### src/rtl/libalu.sv
// Shared ALU/muldiv encodings and types for the EX-stage arithmetic units.
package libalu;

  localparam int XLEN  = 32;
  localparam int CNT_W = 5;

  // RV32M funct3 encodings for the divide group.
  localparam logic [2:0] F3_DIV  = 3'b100;
  localparam logic [2:0] F3_DIVU = 3'b101;
  localparam logic [2:0] F3_REM  = 3'b110;
  localparam logic [2:0] F3_REMU = 3'b111;

  typedef enum logic [1:0] {
    IDLE = 2'd0,
    CALC = 2'd1,
    DONE = 2'd2
  } div_state_e;

  function automatic logic [XLEN-1:0] neg_if(input logic [XLEN-1:0] v, input logic c);
    return c ? (~v + 1'b1) : v;
  endfunction

endpackage

### src/rtl/div_step.sv
// One restoring radix-2 iteration: shift in the next dividend bit, try the subtract, keep or restore.
module div_step
  import libalu::*;
(
  input  logic [XLEN-1:0] rem_i,
  input  logic [XLEN-1:0] quo_i,
  input  logic [XLEN-1:0] div_i,
  output logic [XLEN-1:0] rem_next_o,
  output logic [XLEN-1:0] quo_next_o
);

  logic [XLEN:0] shifted;
  logic [XLEN:0] diff;

  always_comb begin
    shifted = {rem_i, quo_i[XLEN-1]};
    diff    = shifted - {1'b0, div_i};
    // A borrow out of bit XLEN means the divisor did not fit; keep the shifted value.
    if (!diff[XLEN]) begin
      rem_next_o = diff[XLEN-1:0];
      quo_next_o = {quo_i[XLEN-2:0], 1'b1};
    end else begin
      rem_next_o = shifted[XLEN-1:0];
      quo_next_o = {quo_i[XLEN-2:0], 1'b0};
    end
  end

endmodule

### src/rtl/divider_iter.sv
// Iterative restoring divider for DIV/DIVU/REM/REMU.
// Handshake: div_en_i is a level held for the whole operation (low aborts); div_finish_o pulses one cycle with the result valid.
module divider_iter
  import libalu::*;
(
  input  logic            clk,
  input  logic            rst,
  input  logic            div_en_i,
  input  logic [2:0]      funct3_32,
  input  logic [XLEN-1:0] muldiv_a_i,
  input  logic [XLEN-1:0] muldiv_b_i,
  output logic            div_finish_o,
  output logic            div_busy_o,
  output logic [XLEN-1:0] muldiv_result_o
);

  div_state_e       state_q, state_d;
  logic [CNT_W-1:0] cnt_q, cnt_d;
  logic [XLEN-1:0]  rem_q, rem_d;
  logic [XLEN-1:0]  quo_q, quo_d;
  logic [XLEN-1:0]  dvs_q, dvs_d;
  logic [XLEN-1:0]  result_q, result_d;
  logic             is_rem_q, is_rem_d;
  logic             sign_a_q, sign_a_d;
  logic             sign_b_q, sign_b_d;

  logic             op_signed, op_rem;
  logic [XLEN-1:0]  step_rem, step_quo;

  div_step u_step (
    .rem_i      (rem_q),
    .quo_i      (quo_q),
    .div_i      (dvs_q),
    .rem_next_o (step_rem),
    .quo_next_o (step_quo)
  );

  always_comb begin
    op_signed = (funct3_32 == F3_DIV) || (funct3_32 == F3_REM);
    op_rem    = (funct3_32 == F3_REM) || (funct3_32 == F3_REMU);

    state_d  = state_q;
    cnt_d    = cnt_q;
    rem_d    = rem_q;
    quo_d    = quo_q;
    dvs_d    = dvs_q;
    result_d = result_q;
    is_rem_d = is_rem_q;
    sign_a_d = sign_a_q;
    sign_b_d = sign_b_q;

    case (state_q)
      IDLE: begin
        if (div_en_i) begin
          is_rem_d = op_rem;
          sign_a_d = op_signed & muldiv_a_i[XLEN-1];
          sign_b_d = op_signed & muldiv_b_i[XLEN-1];
          rem_d    = '0;
          quo_d    = neg_if(muldiv_a_i, sign_a_d);
          dvs_d    = neg_if(muldiv_b_i, sign_b_d);
          cnt_d    = CNT_W'(XLEN - 1);
          if (muldiv_b_i == '0) begin
            result_d = op_rem ? muldiv_a_i : '1;
            state_d  = DONE;
          end else if (op_signed && (muldiv_a_i == 32'h8000_0000) && (muldiv_b_i == '1)) begin
            result_d = op_rem ? '0 : 32'h8000_0000;
            state_d  = DONE;
          end else begin
            state_d = CALC;
          end
        end
      end
      CALC: begin
        if (!div_en_i) begin
          state_d = IDLE;
        end else begin
          rem_d = step_rem;
          quo_d = step_quo;
          cnt_d = cnt_q - CNT_W'(1);
          if (cnt_q == '0) begin
            result_d = is_rem_q ? neg_if(step_rem, sign_a_q)
                                : neg_if(step_quo, sign_a_q ^ sign_b_q);
            state_d  = DONE;
          end
        end
      end
      DONE:    state_d = IDLE;
      default: state_d = IDLE;
    endcase
  end

  always_ff @(posedge clk) begin
    if (rst) begin
      state_q  <= IDLE;
      cnt_q    <= '0;
      rem_q    <= '0;
      quo_q    <= '0;
      dvs_q    <= '0;
      result_q <= '0;
      is_rem_q <= 1'b0;
      sign_a_q <= 1'b0;
      sign_b_q <= 1'b0;
    end else begin
      state_q  <= state_d;
      cnt_q    <= cnt_d;
      rem_q    <= rem_d;
      quo_q    <= quo_d;
      dvs_q    <= dvs_d;
      result_q <= result_d;
      is_rem_q <= is_rem_d;
      sign_a_q <= sign_a_d;
      sign_b_q <= sign_b_d;
    end
  end

  assign div_finish_o    = (state_q == DONE);
  assign div_busy_o      = (state_q != IDLE);
  assign muldiv_result_o = result_q;

endmodule
### config.mk
export PLATFORM = ihp-sg13g2
export DESIGN_NAME = divider_iter
export DESIGN_NICKNAME = d
export VERILOG_FILES = /design/src/rtl/libalu.sv /design/src/rtl/div_step.sv /design/src/rtl/divider_iter.sv
export SDC_FILE = /design/constraint.sdc
export NUM_CORES = 1
export LEC_CHECK = 0
export BUFFER_PORTS_ARGS = -buffer_cell sg13g2_buf_1
export CORE_ASPECT_RATIO = 1.1
export CORE_MARGIN = 25
export CORE_UTILIZATION = 49
export CTS_BUF_LIST = sg13g2_buf_8
export CTS_CLUSTER_DIAMETER = 60
export DETAILED_ROUTE_END_ITERATION = 7
export GPL_ROUTABILITY_DRIVEN = 0
export HOLD_SLACK_MARGIN = 0.15
export PLACE_DENSITY = 0.67
export SLEW_MARGIN = 20
export SYNTH_ARGS = -nofsm -noshare
export SYNTH_HDL_FRONTEND = slang
export SYNTH_SLANG_ARGS = --single-unit
### constraint.sdc
create_clock -name clk -period 4 [get_ports clk]
set_clock_uncertainty 0.05 [all_clocks]
set_input_delay 0.4 -clock clk [delete_from_list [all_inputs] [get_ports clk]]
set_output_delay 0.4 -clock clk [all_outputs]
set_load 0.05 [all_outputs]
### After elaboration in Yosys (flattened, before gate mapping)

Index checks and enable logic that the tools add are counted.

| cells by class | value |
|---|---|
| reductions and logical operators | 13 |
| equality and inequality tests | 12 |
| bitwise logic cells | 7 |
| add/subtract/negate cells | 6 |
| muxes and demuxes | 30 |

Operator list:

| kind | count |
|---|---|
| $mux W32 | 17 |
| $pmux W32 S2 | 3 |
| $add A32 B1 Y32 const B | 4 |
| $not A32 Y32 | 4 |
| $eq A32 B32 Y1 const B | 2 |
| $sub A33 B32 Y33 | 1 |
| $logic_not A32 Y1 | 1 |
| $mux W2 | 5 |
| $mux W5 | 2 |
| $pmux W5 S2 | 1 |
| $eq A3 B3 Y1 const B | 3 |
| $ne A2 B2 Y1 const B | 3 |
| $ne A3 B3 Y1 const B | 2 |
| $logic_not A5 Y1 | 1 |
| $reduce_and A5 Y1 | 1 |
| $sub A5 B1 Y5 const B | 1 |
| $pmux W2 S2 | 1 |
| $reduce_and A2 Y1 | 2 |
| $reduce_bool A2 Y1 | 2 |
| $reduce_and A3 Y1 | 1 |
| $and A1 B1 Y1 | 2 |
| $eq A2 B1 Y1 const B | 1 |
| $eq A2 B2 Y1 const B | 1 |
| $logic_and A1 B1 Y1 | 2 |
| other kinds (4) | 5 |

| word-level totals | value |
|---|---|
| input bits | 70 |
| bits in registers | 138 |
| output and inout port bits | 34 |
| logic and storage cells | 77 |

### Longest topological paths before layout

Gate-level depths: netlist of the first run.

| logic depth | value |
|---|---|
| word-level depth | 9 |
| depth in mapped cells | 27 |
| mapped depth without buffers | 17 |

### By module

A second synthesis of the first run with hierarchy kept.

| unflattened totals | value |
|---|---|
| cell total of the unflattened synthesis | 2083 |
| area, all modules | 25818.0 µm² |

Modules (own cells, without submodules):

| module | instances | cells an instance | sequential area each (µm²) | area each (µm²) |
|---|---|---|---|---|
| divider_iter | 1 | 1203 | 6760.5 | 17076.8 |
| div_step | 1 | 880 | 0.0 | 8741.2 |

### Least setup slack after synthesis of the first run

Ideal clock, no wire load.

| timing path | value |
|---|---|
| kind | in2reg |
| start point | input port muldiv_b_i[1] |
| end point | register result_q[1], in the netlist muldiv_result_o[1] |
| cell stages on the path | 24 |
| setup time | 0.117 ns |
| slack | 0.819 ns |
| required time | 3.833 ns |
| buffers on the path | 8 |
| arrival | 3.015 ns |
| path through | buf_4 nor4_2 and4_1 buf_4 nand4_1 or4_1 nor4_2 nand4_1 nor4_2 nand2b_2 or2_1 buf_4 or4_1 buf_4 nor2_2 buf_8 a21oi_2 nor2b_2 nand3b_1 buf_4 buf_16 buf_8 o21ai_1 and2_1 |

| on the way | value |
|---|---|
| longest elaborated chain between the ends | 4 |
| elaborated cells on any way between the ends | 8 |
| classes of those cells | eq/ne (2); mux (3); reduce/logical (3) |

RTL lines:

| element | line | RTL |
|---|---|---|
| start: declaration | divider_iter.sv:11 | `input logic [XLEN-1:0] muldiv_b_i,` |
| $eq A32 B32 Y1 or $logic_not A32 Y1 (tied branches) | divider_iter.sv:65, divider_iter.sv:62 |  |
| $logic_and A1 B1 Y1 or $mux W32 (tied branches) | divider_iter.sv:65, divider_iter.sv:62 |  |
| $ne A3 B3 Y1 (no line) or $mux W32 (tied branches) | n/a |  |
| $reduce_and A5 Y1 (no line) or $pmux W32 S2 (tied branches) | n/a |  |
| end signal: assignment | divider_iter.sv:109 | `result_q <= result_d;` |
| end: declaration | divider_iter.sv:22 | `logic [XLEN-1:0] result_q, result_d;` |

Parallel ways exist; a longest one is shown, timed or not. The select of a mux whose other input is x is not followed.
A chain may end at the register's enable or synchronous reset.

### Final worst setup path of the first run

| timing path | value |
|---|---|
| start point | register dvs_q[1] |
| end point | register result_q[30], in the netlist muldiv_result_o[30] |

| on the way | value |
|---|---|
| longest elaborated chain between the ends | 9 |
| elaborated cells on any way between the ends | 13 |
| classes of those cells | add/sub (3); mux (8); bitwise (2) |

RTL lines:

| element | line | RTL |
|---|---|---|
| start: declaration | divider_iter.sv:21 | `logic [XLEN-1:0] dvs_q, dvs_d;` |
| start signal: assignment | divider_iter.sv:108 | `dvs_q <= dvs_d;` |
| $sub A33 B32 Y33 (*) | div_step.sv:17 | `diff = shifted - {1'b0, div_i};` |
| $mux W1 or $mux W32 (tied branches) | div_step.sv:19 | `if (!diff[XLEN]) begin` |
| $not A32 Y32 | libalu.sv:20 | `return c ? (~v + 1'b1) : v;` |
| $add A32 B1 Y32 | libalu.sv:20 |  |
| $mux W32 | libalu.sv:20 |  |
| $mux W32 (*) | divider_iter.sv:81 | `result_d = is_rem_q ? neg_if(step_rem, sign_a_q)` |
| $mux W32 (*) | divider_iter.sv:80 | `if (cnt_q == '0) begin` |
| $mux W32 (*) | divider_iter.sv:74 | `if (!div_en_i) begin` |
| $pmux W32 S2 (*) | divider_iter.sv:52 | `case (state_q)` |

Every way passes the cells marked *; elsewhere a longest branch is shown, timed or not. The select of a mux whose other input is x is not followed.

==> results.txt, run 1 <==
Pin count of the biggest net entering global routing: 17
H-tree Lvls: 5
Drt via density: 6.45
Path type of the worst min-delay path: flip-flop to flip-flop
Peak supply drop: 6.49 mV
Slowest stage delay, CP: 310 ps
Max-slew headroom: 82.0%
Hold path start: muldiv_result_o[4]$_SDFFE_PP0P_
Gr ovfl total: 0
Clock insertion delay at the later pin of the skew report: 310 ps
Nets: 2249
Core area: 50300 um2
Worst-path clk slew: 30 ps
CP Class: flip-flop to flip-flop
Syn Area/Cell: 12.5 um2
CTS sink count: 138
Min Tclk post-route: 3770 ps
Setup crit start kind: flip-flop
Initial Utilization: 49.6%
Req. time, crit path: 4130 ps
CTS Buffer Depth: 3
Placed cell area: 25200 um2
Ant diodes: 0
Max frequency: 0.265 GHz
Worst Tran Pin Value: 452 ps
Ratio of cells with drive above 1 in the final layout: 4.48%
# rows: 62
P_leak: 1580 nW
Max_cap viols: 0
Mapped cell area: 24900 um2
Post-place setup slack: 247 ps
Die X-Extent: 265 um
Drt initial violations: 947
Buffers and inverters on the worst path: 4
Final slew viol count: 0
Failing checks: max-fanout violations
DRC Markers: 0
Routed Antenna Nets: 0
Tapcells: 0
Post-synthesis cell type count: 38
Global Route Usage Sum: 10.4%
Pre-Repair DR Iteration Count: 5
Via count: 14103
WL/cell: 27.6 um
Buffers added on ports: 103
CTS tree: done
Final Hold Viols: 0
Worst setup margin: 233 ps
Vias in the first global route: 13715
#FFs+latches synth: 138
Die height: 287 um
Cell type with the largest total area after synthesis: dfrbpq_1
Period Utilization, post-route: 94.2%
DPL Wire Length: 49400 um
Inserted Clock Buffers: 49
Setup slack, reg-to-reg: 230 ps
Critical Path Start: dvs_q[1]$_SDFFE_PP0P_
Status: finished, violations left
Synth warnings: 1
Worst setup EP type: flip-flop
CTS root buffer: buf_8
Worst-path fanout max: 8
Initial antenna violation count: 0
First-pass GRT wire length: 92600 um
Sequential share of the synthesized area: 27.1%
Gate Count Post-Synth: 1999
Fin area: 26500 um2
Area delta synth->final: 6.27%
Worst r2r src: dvs_q[1]$_SDFFE_PP0P_
Hold_buf cts: 0
Synth area leaders: dfrbpq_1 (27%), nor2_1 (7.8%), xnor2_1 (7.6%)
IO Count: 104
Setup-failing EPs final: 0
Crit path cell chain: buf_1, nor2b_1, a221oi_1, buf_8, nor2b_2, a221oi_1, or4_1, nor4_2, nor3_2, nor2_2, buf_2, buf_2, a22oi_1, nand3b_1, nor4_2, and4_1, nand4_1, o21ai_1, xnor2_1, o21ai_1, a21oi_1
CP top delay family: simple AND/OR/NAND/NOR gates
Slowest CP cell: or4_1
PwrDens: 154 nW/um2
Max-fanout violation count: 1
Yosys top cell area share: 27.1%
Post-Route WL: 60300 um
Die area: 76000 um2
CP arrival: 3890 ps
==> stage by stage <==
| step | setup TNS (ps) | instances | total power, mW | util (%) | hold WS [ps] |
|---|---|---|---|---|---|
| 2_1_floorplan | 0 | 2136 | 2.54 | - | 229 |
| 6_report | 0 | 2187 | 4.08 | 52.7 | 252 |
| 4_1_cts | 0 | 2186 | 4.08 | 52.6 | 243 |
| 3_3_place_gp | 0 | 2127 | 2.66 | 50.2 | 238 |
| 3_5_place_dp | 0 | 2127 | 2.67 | 50.2 | 248 |
| 5_1_grt | -3.18 | 2187 | 4.23 | 52.7 | 235 |
==> sequential cells by signal, summed over array words and instances (netlist names) <==
name,cells
quo_q,32
sign_a_q,1
cnt_q,5
rem_q,32
sign_b_q,1
is_rem_q,1
state_q,2
dvs_q,32
muldiv_result_o,32
==> per-layer routing <==
layer / global-route usage, % / routed length (um) / vias up
Metal5: 0 / 56 / -
Metal2: 25.8 / 30300 / 6508
Metal3: 16.4 / 26500 / 538
Metal1: - / - / 7049
Metal4: 0.412 / 3440 / 8
==> cell usage after synthesis <==
cell type,number
tiehi,1
nand2_2,2
a21oi_2,2
a21o_1,21
buf_2,55
a22oi_1,39
buf_16,2
xnor2_1,130
mux2_1,15
nand2_1,148
o21ai_1,145
and2_1,32
or4_1,11
buf_8,11
nor3_1,89
buf_1,161
a221oi_1,65
nor4_1,29
dfrbpq_1,138
nand4_1,52
inv_1,93
nand2b_2,2
nor4_2,13
or3_1,12
or2_1,40
nor3_2,8
xor2_1,49
nand2b_1,59
and4_1,6
nand3b_1,5
nor2b_2,6
buf_4,40
nor2_1,269
and3_1,10
nor2_2,5
a21oi_1,152
nor2b_1,42
nand3_1,40
==> layout make-up <==
type	instances	area [um2]
multi-input combinational	1498	15100
clock inverter	10	54.4
timing repair buffer	261	1940
fill	3031	23800
inverter	93	506
sequential	138	6760
clock buffer	49	1160
tie	138	1000
==> repair_timing <==
action / CTS / global route
resized for setup: 0 / 2
endpoints found under the setup margin: 0 / 5
setup buffers: 0 / 1
==> report_power, final <==
| part | switching (mW) | internal [mW] |
|---|---|---|
| sequential | 0.0536 | 1.96 |
| clock | 0.502 | 0.903 |
| combinational | 0.424 | 0.234 |
| total | 0.979 | 3.10 |
==> worst min-delay path, stage by stage (launching register included) <==
cell      delay [ps]
dfrbpq_1         170
nand2_1           30
a21oi_1           60
==> cell usage in the layout (no fill, tap or decap), drive strengths merged, types with 21 or more instances in the layout <==
master	netlist	final
inv	93	103
and2	32	32
nor2b	48	48
a21oi	154	154
nand4	52	52
dfrbpq	138	138
xnor2	130	130
a21o	21	21
nor3	97	97
nand2	150	150
or2	40	40
o21ai	145	145
nor2	274	274
a22oi	39	39
nor4	42	42
buf	269	310
tiehi	1	138
xor2	49	49
nand3	40	40
nand2b	61	61
a221oi	65	65
==> path summary, 6_finish.rpt <==
path / end / cells past startpoint
max: muldiv_result_o[30]$_SDFFE_PP0P_ / 21
min: muldiv_result_o[4]$_SDFFE_PP0P_ / 2
max reg2reg: muldiv_result_o[30]$_SDFFE_PP0P_ / 21
min reg2reg: muldiv_result_o[4]$_SDFFE_PP0P_ / 2
==> cell families after synthesis <==
kind of cell	count (synthesis)	share of synthesized area [%]
buffers and inverters	362	12.5
multiplexers	15	1.09
AO/OA/AOI/OAI	424	17.5
AND/OR/NAND/NOR	880	31.4
other	1	0.0291
XOR/XNOR	179	10.4
flip-flops	138	27.1
(Power assumes the default switching activity.)
==> inputs of run 2 (changes only) <==
--- a/config.mk
+++ b/config.mk
@@ -9,12 +9,12 @@
 export CORE_ASPECT_RATIO = 1.1
 export CORE_MARGIN = 25
 export CORE_UTILIZATION = 49
-export CTS_BUF_LIST = sg13g2_buf_8
 export CTS_CLUSTER_DIAMETER = 60
 export DETAILED_ROUTE_END_ITERATION = 7
 export GPL_ROUTABILITY_DRIVEN = 0
 export HOLD_SLACK_MARGIN = 0.15
-export PLACE_DENSITY = 0.67
+export PLACE_DENSITY_LB_ADDON = 0.2
+export SETUP_SLACK_MARGIN = 0.3
 export SLEW_MARGIN = 20
 export SYNTH_ARGS = -nofsm -noshare
 export SYNTH_HDL_FRONTEND = slang
==> results.txt, run 2 (synthesis gave the netlist of run 1 again) <==
Total power draw: 4.43 mW
Post-Route WL: 60400 um
Setup slack, reg-to-reg: 470 ps
Max frequency: 0.284 GHz
Crit path cell chain: buf_1, nand2b_1, a21oi_1, o21ai_1, nor4_2, or4_1, nor4_2, buf_2, nor3_2, nor2_2, buf_4, buf_2, a21oi_1, or3_1, nor4_2, nand4_1, o21ai_1, xnor2_1, a21oi_1, a221oi_1, nor2_1
Pre-Repair DR Iteration Count: 5
Setup TNS: 0 ps
Most frequent cells in the layout: buf_1 (277), nor2_1 (268), a21oi_1 (151), nand2_1 (148), o21ai_1 (145)
Max-fanout violation count: 1
CTS Buffer Depth: 3
Most common cell after layout, fill and taps aside: buf_1
Placed cell area: 25300 um2
WL/cell: 27.2 um
DPL Wire Length: 48800 um
Initial Utilization: 49.6%
Max_cap viols: 0
Setup crit start kind: flip-flop
# rows: 62
Max-slew headroom: 74.5%
Vias in the first global route: 13496
Pin count of the biggest net entering global routing: 17
Nets: 2284
# fillers: 3024
CTS sink count: 138
CTS tree: done
Path type of the worst min-delay path: input pin to flip-flop
IO Count: 104
CTS root buffer: buf_8
DRC Markers: 0
H-tree Lvls: 5
Worst setup EP type: flip-flop
Req. time, crit path: 4200 ps
Tapcells: 0
Worst-path fanout max: 8
Via count: 14198
Fin area: 27200 um2
Core area: 50300 um2
Final Hold Viols: 0
Peak supply drop: 3.32 mV
Buffers added on ports: 103
Die X-Extent: 265 um
Slowest CP cell: or4_1
Ratio of cells with drive above 1 in the final layout: 5.13%
Setup-failing EPs final: 0
Clock insertion delay at the later pin of the skew report: 380 ps
Status: finished, violations left
Drt via density: 6.39
Min Tclk post-route: 3530 ps
CP arrival: 3730 ps
Ant diodes: 0
Die height: 287 um
Initial antenna violation count: 0
Failing checks: max-fanout violations
Inserted Clock Buffers: 49
PwrDens: 163 nW/um2
Area delta synth->final: 8.97%
Slowest stage delay, CP: 300 ps
Period Utilization, post-route: 88.1%
Drt initial violations: 1071
Worst setup margin: 474 ps
Post-place setup slack: 260 ps
Gr ovfl total: 0
Routed Antenna Nets: 0
Die area: 76000 um2
Worst Tran Pin Value: 640 ps
First-pass GRT wire length: 90900 um
P_leak: 1550 nW
CP Class: flip-flop to flip-flop
Worst-path clk slew: 30 ps
RSZ-0062 raised after global routing: true
Global Route Usage Sum: 10.3%
Final slew viol count: 0
## run 2: cell types whose count changed in the layout (fill, tap and decap cells not counted), sizes merged
cell	before	now
buf	310	345
## run 2: cell type report
class	count	area, um2	share of cell area [%]
inverters	93	506	1.86
clock inverters	10	54.4	0.200
tie cells	138	1000	3.69
clock buffers	49	1500	5.54
multi-input cells	1498	15100	55.6
flip-flops and latches	138	6760	24.9
repair buffers	296	2230	8.20
## run 2: worst paths after layout
path | from | to | cells after the start
worst max-delay path | dvs_q[5]$_SDFFE_PP0P_ | muldiv_result_o[28]$_SDFFE_PP0P_ | 21
worst min-delay path | rst | rem_q[29]$_SDFFE_PP0P_ | 2
worst max register to register | dvs_q[5]$_SDFFE_PP0P_ | muldiv_result_o[28]$_SDFFE_PP0P_ | 21
worst min register to register | quo_q[4]$_SDFFE_PP0P_ | quo_q[4]$_SDFFE_PP0P_ | 2
## run 2: repair_timing
item,4_1_cts,5_1_grt
setup endpoints to repair,2,18
hold endpoints to repair,0,0
pin swaps,1,19
setup buffers,2,33
hold buffers,0,0
gates resized for setup,1,12
## run 2: metrics by stage
stage                     hold slack (ps)  utilization [%]  instances
final                                 223             54.0       2222
after global routing                  224             54.0       2222
after floorplan                       229                -       2136
after global placement                244             50.2       2128
after detailed placement              245             50.2       2128
after CTS                             200             53.4       2189
## run 2: report_power, final
group          switching, mW  internal (mW)  total, mW
clock                  0.560           1.19       1.75
sequential            0.0568           1.96       2.02
combinational          0.423          0.235      0.658
## run 2: worst max-delay path, delay by kind of cell, from the launching register on
kind	cells	cell delay [ps]
simple gates	10	1430
compound gates	6	950
buf+inv	4	630
flops	1	200
xor+xnor	1	150
## run 2: layer usage
layer   up-vias  routed length (um)  global-route usage (%)
Metal5        -                  61                       0
Metal4       11                2850                   0.360
Metal3      494               26800                    16.4
Metal2     6575               30700                    25.2
Metal1     7118                   -                       -
==> inputs of run 3 (changes only) <==
--- a/config.mk
+++ b/config.mk
@@ -8,7 +8,7 @@
 export BUFFER_PORTS_ARGS = -buffer_cell sg13g2_buf_1
 export CORE_ASPECT_RATIO = 1.1
 export CORE_MARGIN = 25
-export CORE_UTILIZATION = 49
+export CORE_UTILIZATION = 30
 export CTS_CLUSTER_DIAMETER = 60
 export DETAILED_ROUTE_END_ITERATION = 7
 export GPL_ROUTABILITY_DRIVEN = 0
==> results.txt, run 3 (synthesis gave the netlist of run 1 again) <==
Setup TNS: 0 ps
Die area: 114000 um2
Setup crit start kind: flip-flop
Most common cell after layout, fill and taps aside: buf_1
Post-Route WL: 66800 um
IO Count: 104
Clock insertion delay at the later pin of the skew report: 300 ps
Worst Tran Pin Value: 526 ps
Worst-path fanout max: 7
Vias in the first global route: 13946
# rows: 79
Metal2 WL: 32700 um
Tapcells: 0
First-pass GRT wire length: 99300 um
Die X-Extent: 325 um
CTS root buffer: buf_16
Buffers added on ports: 103
Req. time, crit path: 4130 ps
Setup-failing EPs final: 0
Path type of the worst min-delay path: flip-flop to flip-flop
Max_cap viols: 0
Area delta synth->final: 13.8%
Final hold slack: 254 ps
Inserted Clock Buffers: 49
Final slew viol count: 0
Routed Antenna Nets: 0
Status: finished, violations left
Worst setup EP type: flip-flop
Most frequent cells in the layout: buf_1 (313), nor2_1 (268), nand2_1 (148), a21oi_1 (146), o21ai_1 (145)
Hold_buf cts: 0
Period Utilization, post-route: 87.2%
Ant diodes: 0
DPL Wire Length: 54600 um
Die height: 352 um
CP arrival: 3620 ps
Max-fanout violation count: 1
Worst-path clk slew: 20 ps
CTS Buffer Depth: 3
Peak supply drop: 5.56 mV
Initial antenna violation count: 0
Drt initial violations: 829
Metal4 routed WL: 2170 um
Global Route Usage Sum: 7.52%
Pre-Repair DR Iteration Count: 5
Final Hold Viols: 0
Initial Utilization: 30.5%
Max frequency: 0.287 GHz
H-tree Lvls: 5
Core area: 81800 um2
Layout Utilization: 34.7%
CTS sink count: 138
PwrDens: 181 nW/um2
Min Tclk post-route: 3490 ps
CP Class: flip-flop to flip-flop
# fillers: 5580
Gr ovfl total: 0
RSZ-0062 raised after global routing: true
Failing checks: max-fanout violations
WL/cell: 29.4 um
Total power draw: 5.14 mW
Nets: 2331
Drt via density: 6.20
CTS tree: done
Metal3 routed WL: 31800 um
P_leak: 3430 nW
DRC Markers: 0
Ratio of cells with drive above 1 in the final layout: 6.26%
Pin count of the biggest net entering global routing: 17
Max-slew headroom: 79.0%
Via count: 14069
run 3: cell count changes in the layout (fill, tap and decap cells not counted), sizes merged:
| cell | before | now |
|---|---|---|
| buf | 345 | 392 |
run 3: routing by layer:
| layer | global-route usage, % | part of all wire [%] | up-vias |
|---|---|---|---|
| Metal4 | 0.0447 | 3.2 | 4 |
| Metal5 | 0.0591 | 0.22 | - |
| Metal2 | 17.7 | 49 | 6511 |
| Metal1 | - | - | 7211 |
| Metal3 | 12.8 | 48 | 343 |
run 3: path summary, 6_finish.rpt:
path / from / endpoint / slack (ps) / cells after the start
max reg2reg: dvs_q[5]$_SDFFE_PP0P_ / muldiv_result_o[28]$_SDFFE_PP0P_ / 510 / 23
max: dvs_q[5]$_SDFFE_PP0P_ / muldiv_result_o[28]$_SDFFE_PP0P_ / 510 / 23
min: quo_q[5]$_SDFFE_PP0P_ / quo_q[5]$_SDFFE_PP0P_ / 250 / 2
min reg2reg: quo_q[5]$_SDFFE_PP0P_ / quo_q[5]$_SDFFE_PP0P_ / 250 / 2
run 3: timing repair:
action,CTS,global route
setup buffers,3,47
resized for setup,1,42
pin swaps,3,42
endpoints found under the setup margin,1,13
run 3: area by class of cell:
| type | instances | area, um2 | share of cell area, % |
|---|---|---|---|
| Clock buffer | 49 | 2220 | 7.83 |
| Clock inverter | 10 | 54.4 | 0.192 |
| Inverter | 93 | 506 | 1.78 |
| Multi-Input combinational cell | 1498 | 15200 | 53.6 |
| Sequential cell | 138 | 6760 | 23.8 |
| Tie cell | 138 | 1000 | 3.53 |
| Timing Repair Buffer | 343 | 2610 | 9.20 |
run 3: power breakdown:
group	internal (mW)	switching [mW]
registers	1.97	0.0514
clock network	1.78	0.646
logic	0.250	0.445
run 3: through the flow:
step | instances | setup WS [ps] | area, um2
after global placement | 2160 | 246 | 25500
after floorplan | 2136 | 819 | 25900
after global routing | 2269 | 259 | 28400
after CTS | 2222 | 321 | 27800
final | 2269 | 511 | 28400
after detailed placement | 2160 | 190 | 25500
run 3: critical path: stages (launching register included):
cell	delay, ps
dfrbpq_1	200
buf_4	130
nand2b_1	100
a21oi_1	80
o21ai_1	240
nor4_2	110
or4_1	240
nor4_2	180
buf_1	110
o21ai_1	110
nand2_2	80
buf_4	120
buf_1	90
or3_1	100
nand3b_1	140
nor4_2	170
buf_2	120
nand4_1	100
o21ai_1	150
xnor2_1	150
a21oi_2	100
a221oi_1	300
buf_2	170
nor2_1	40
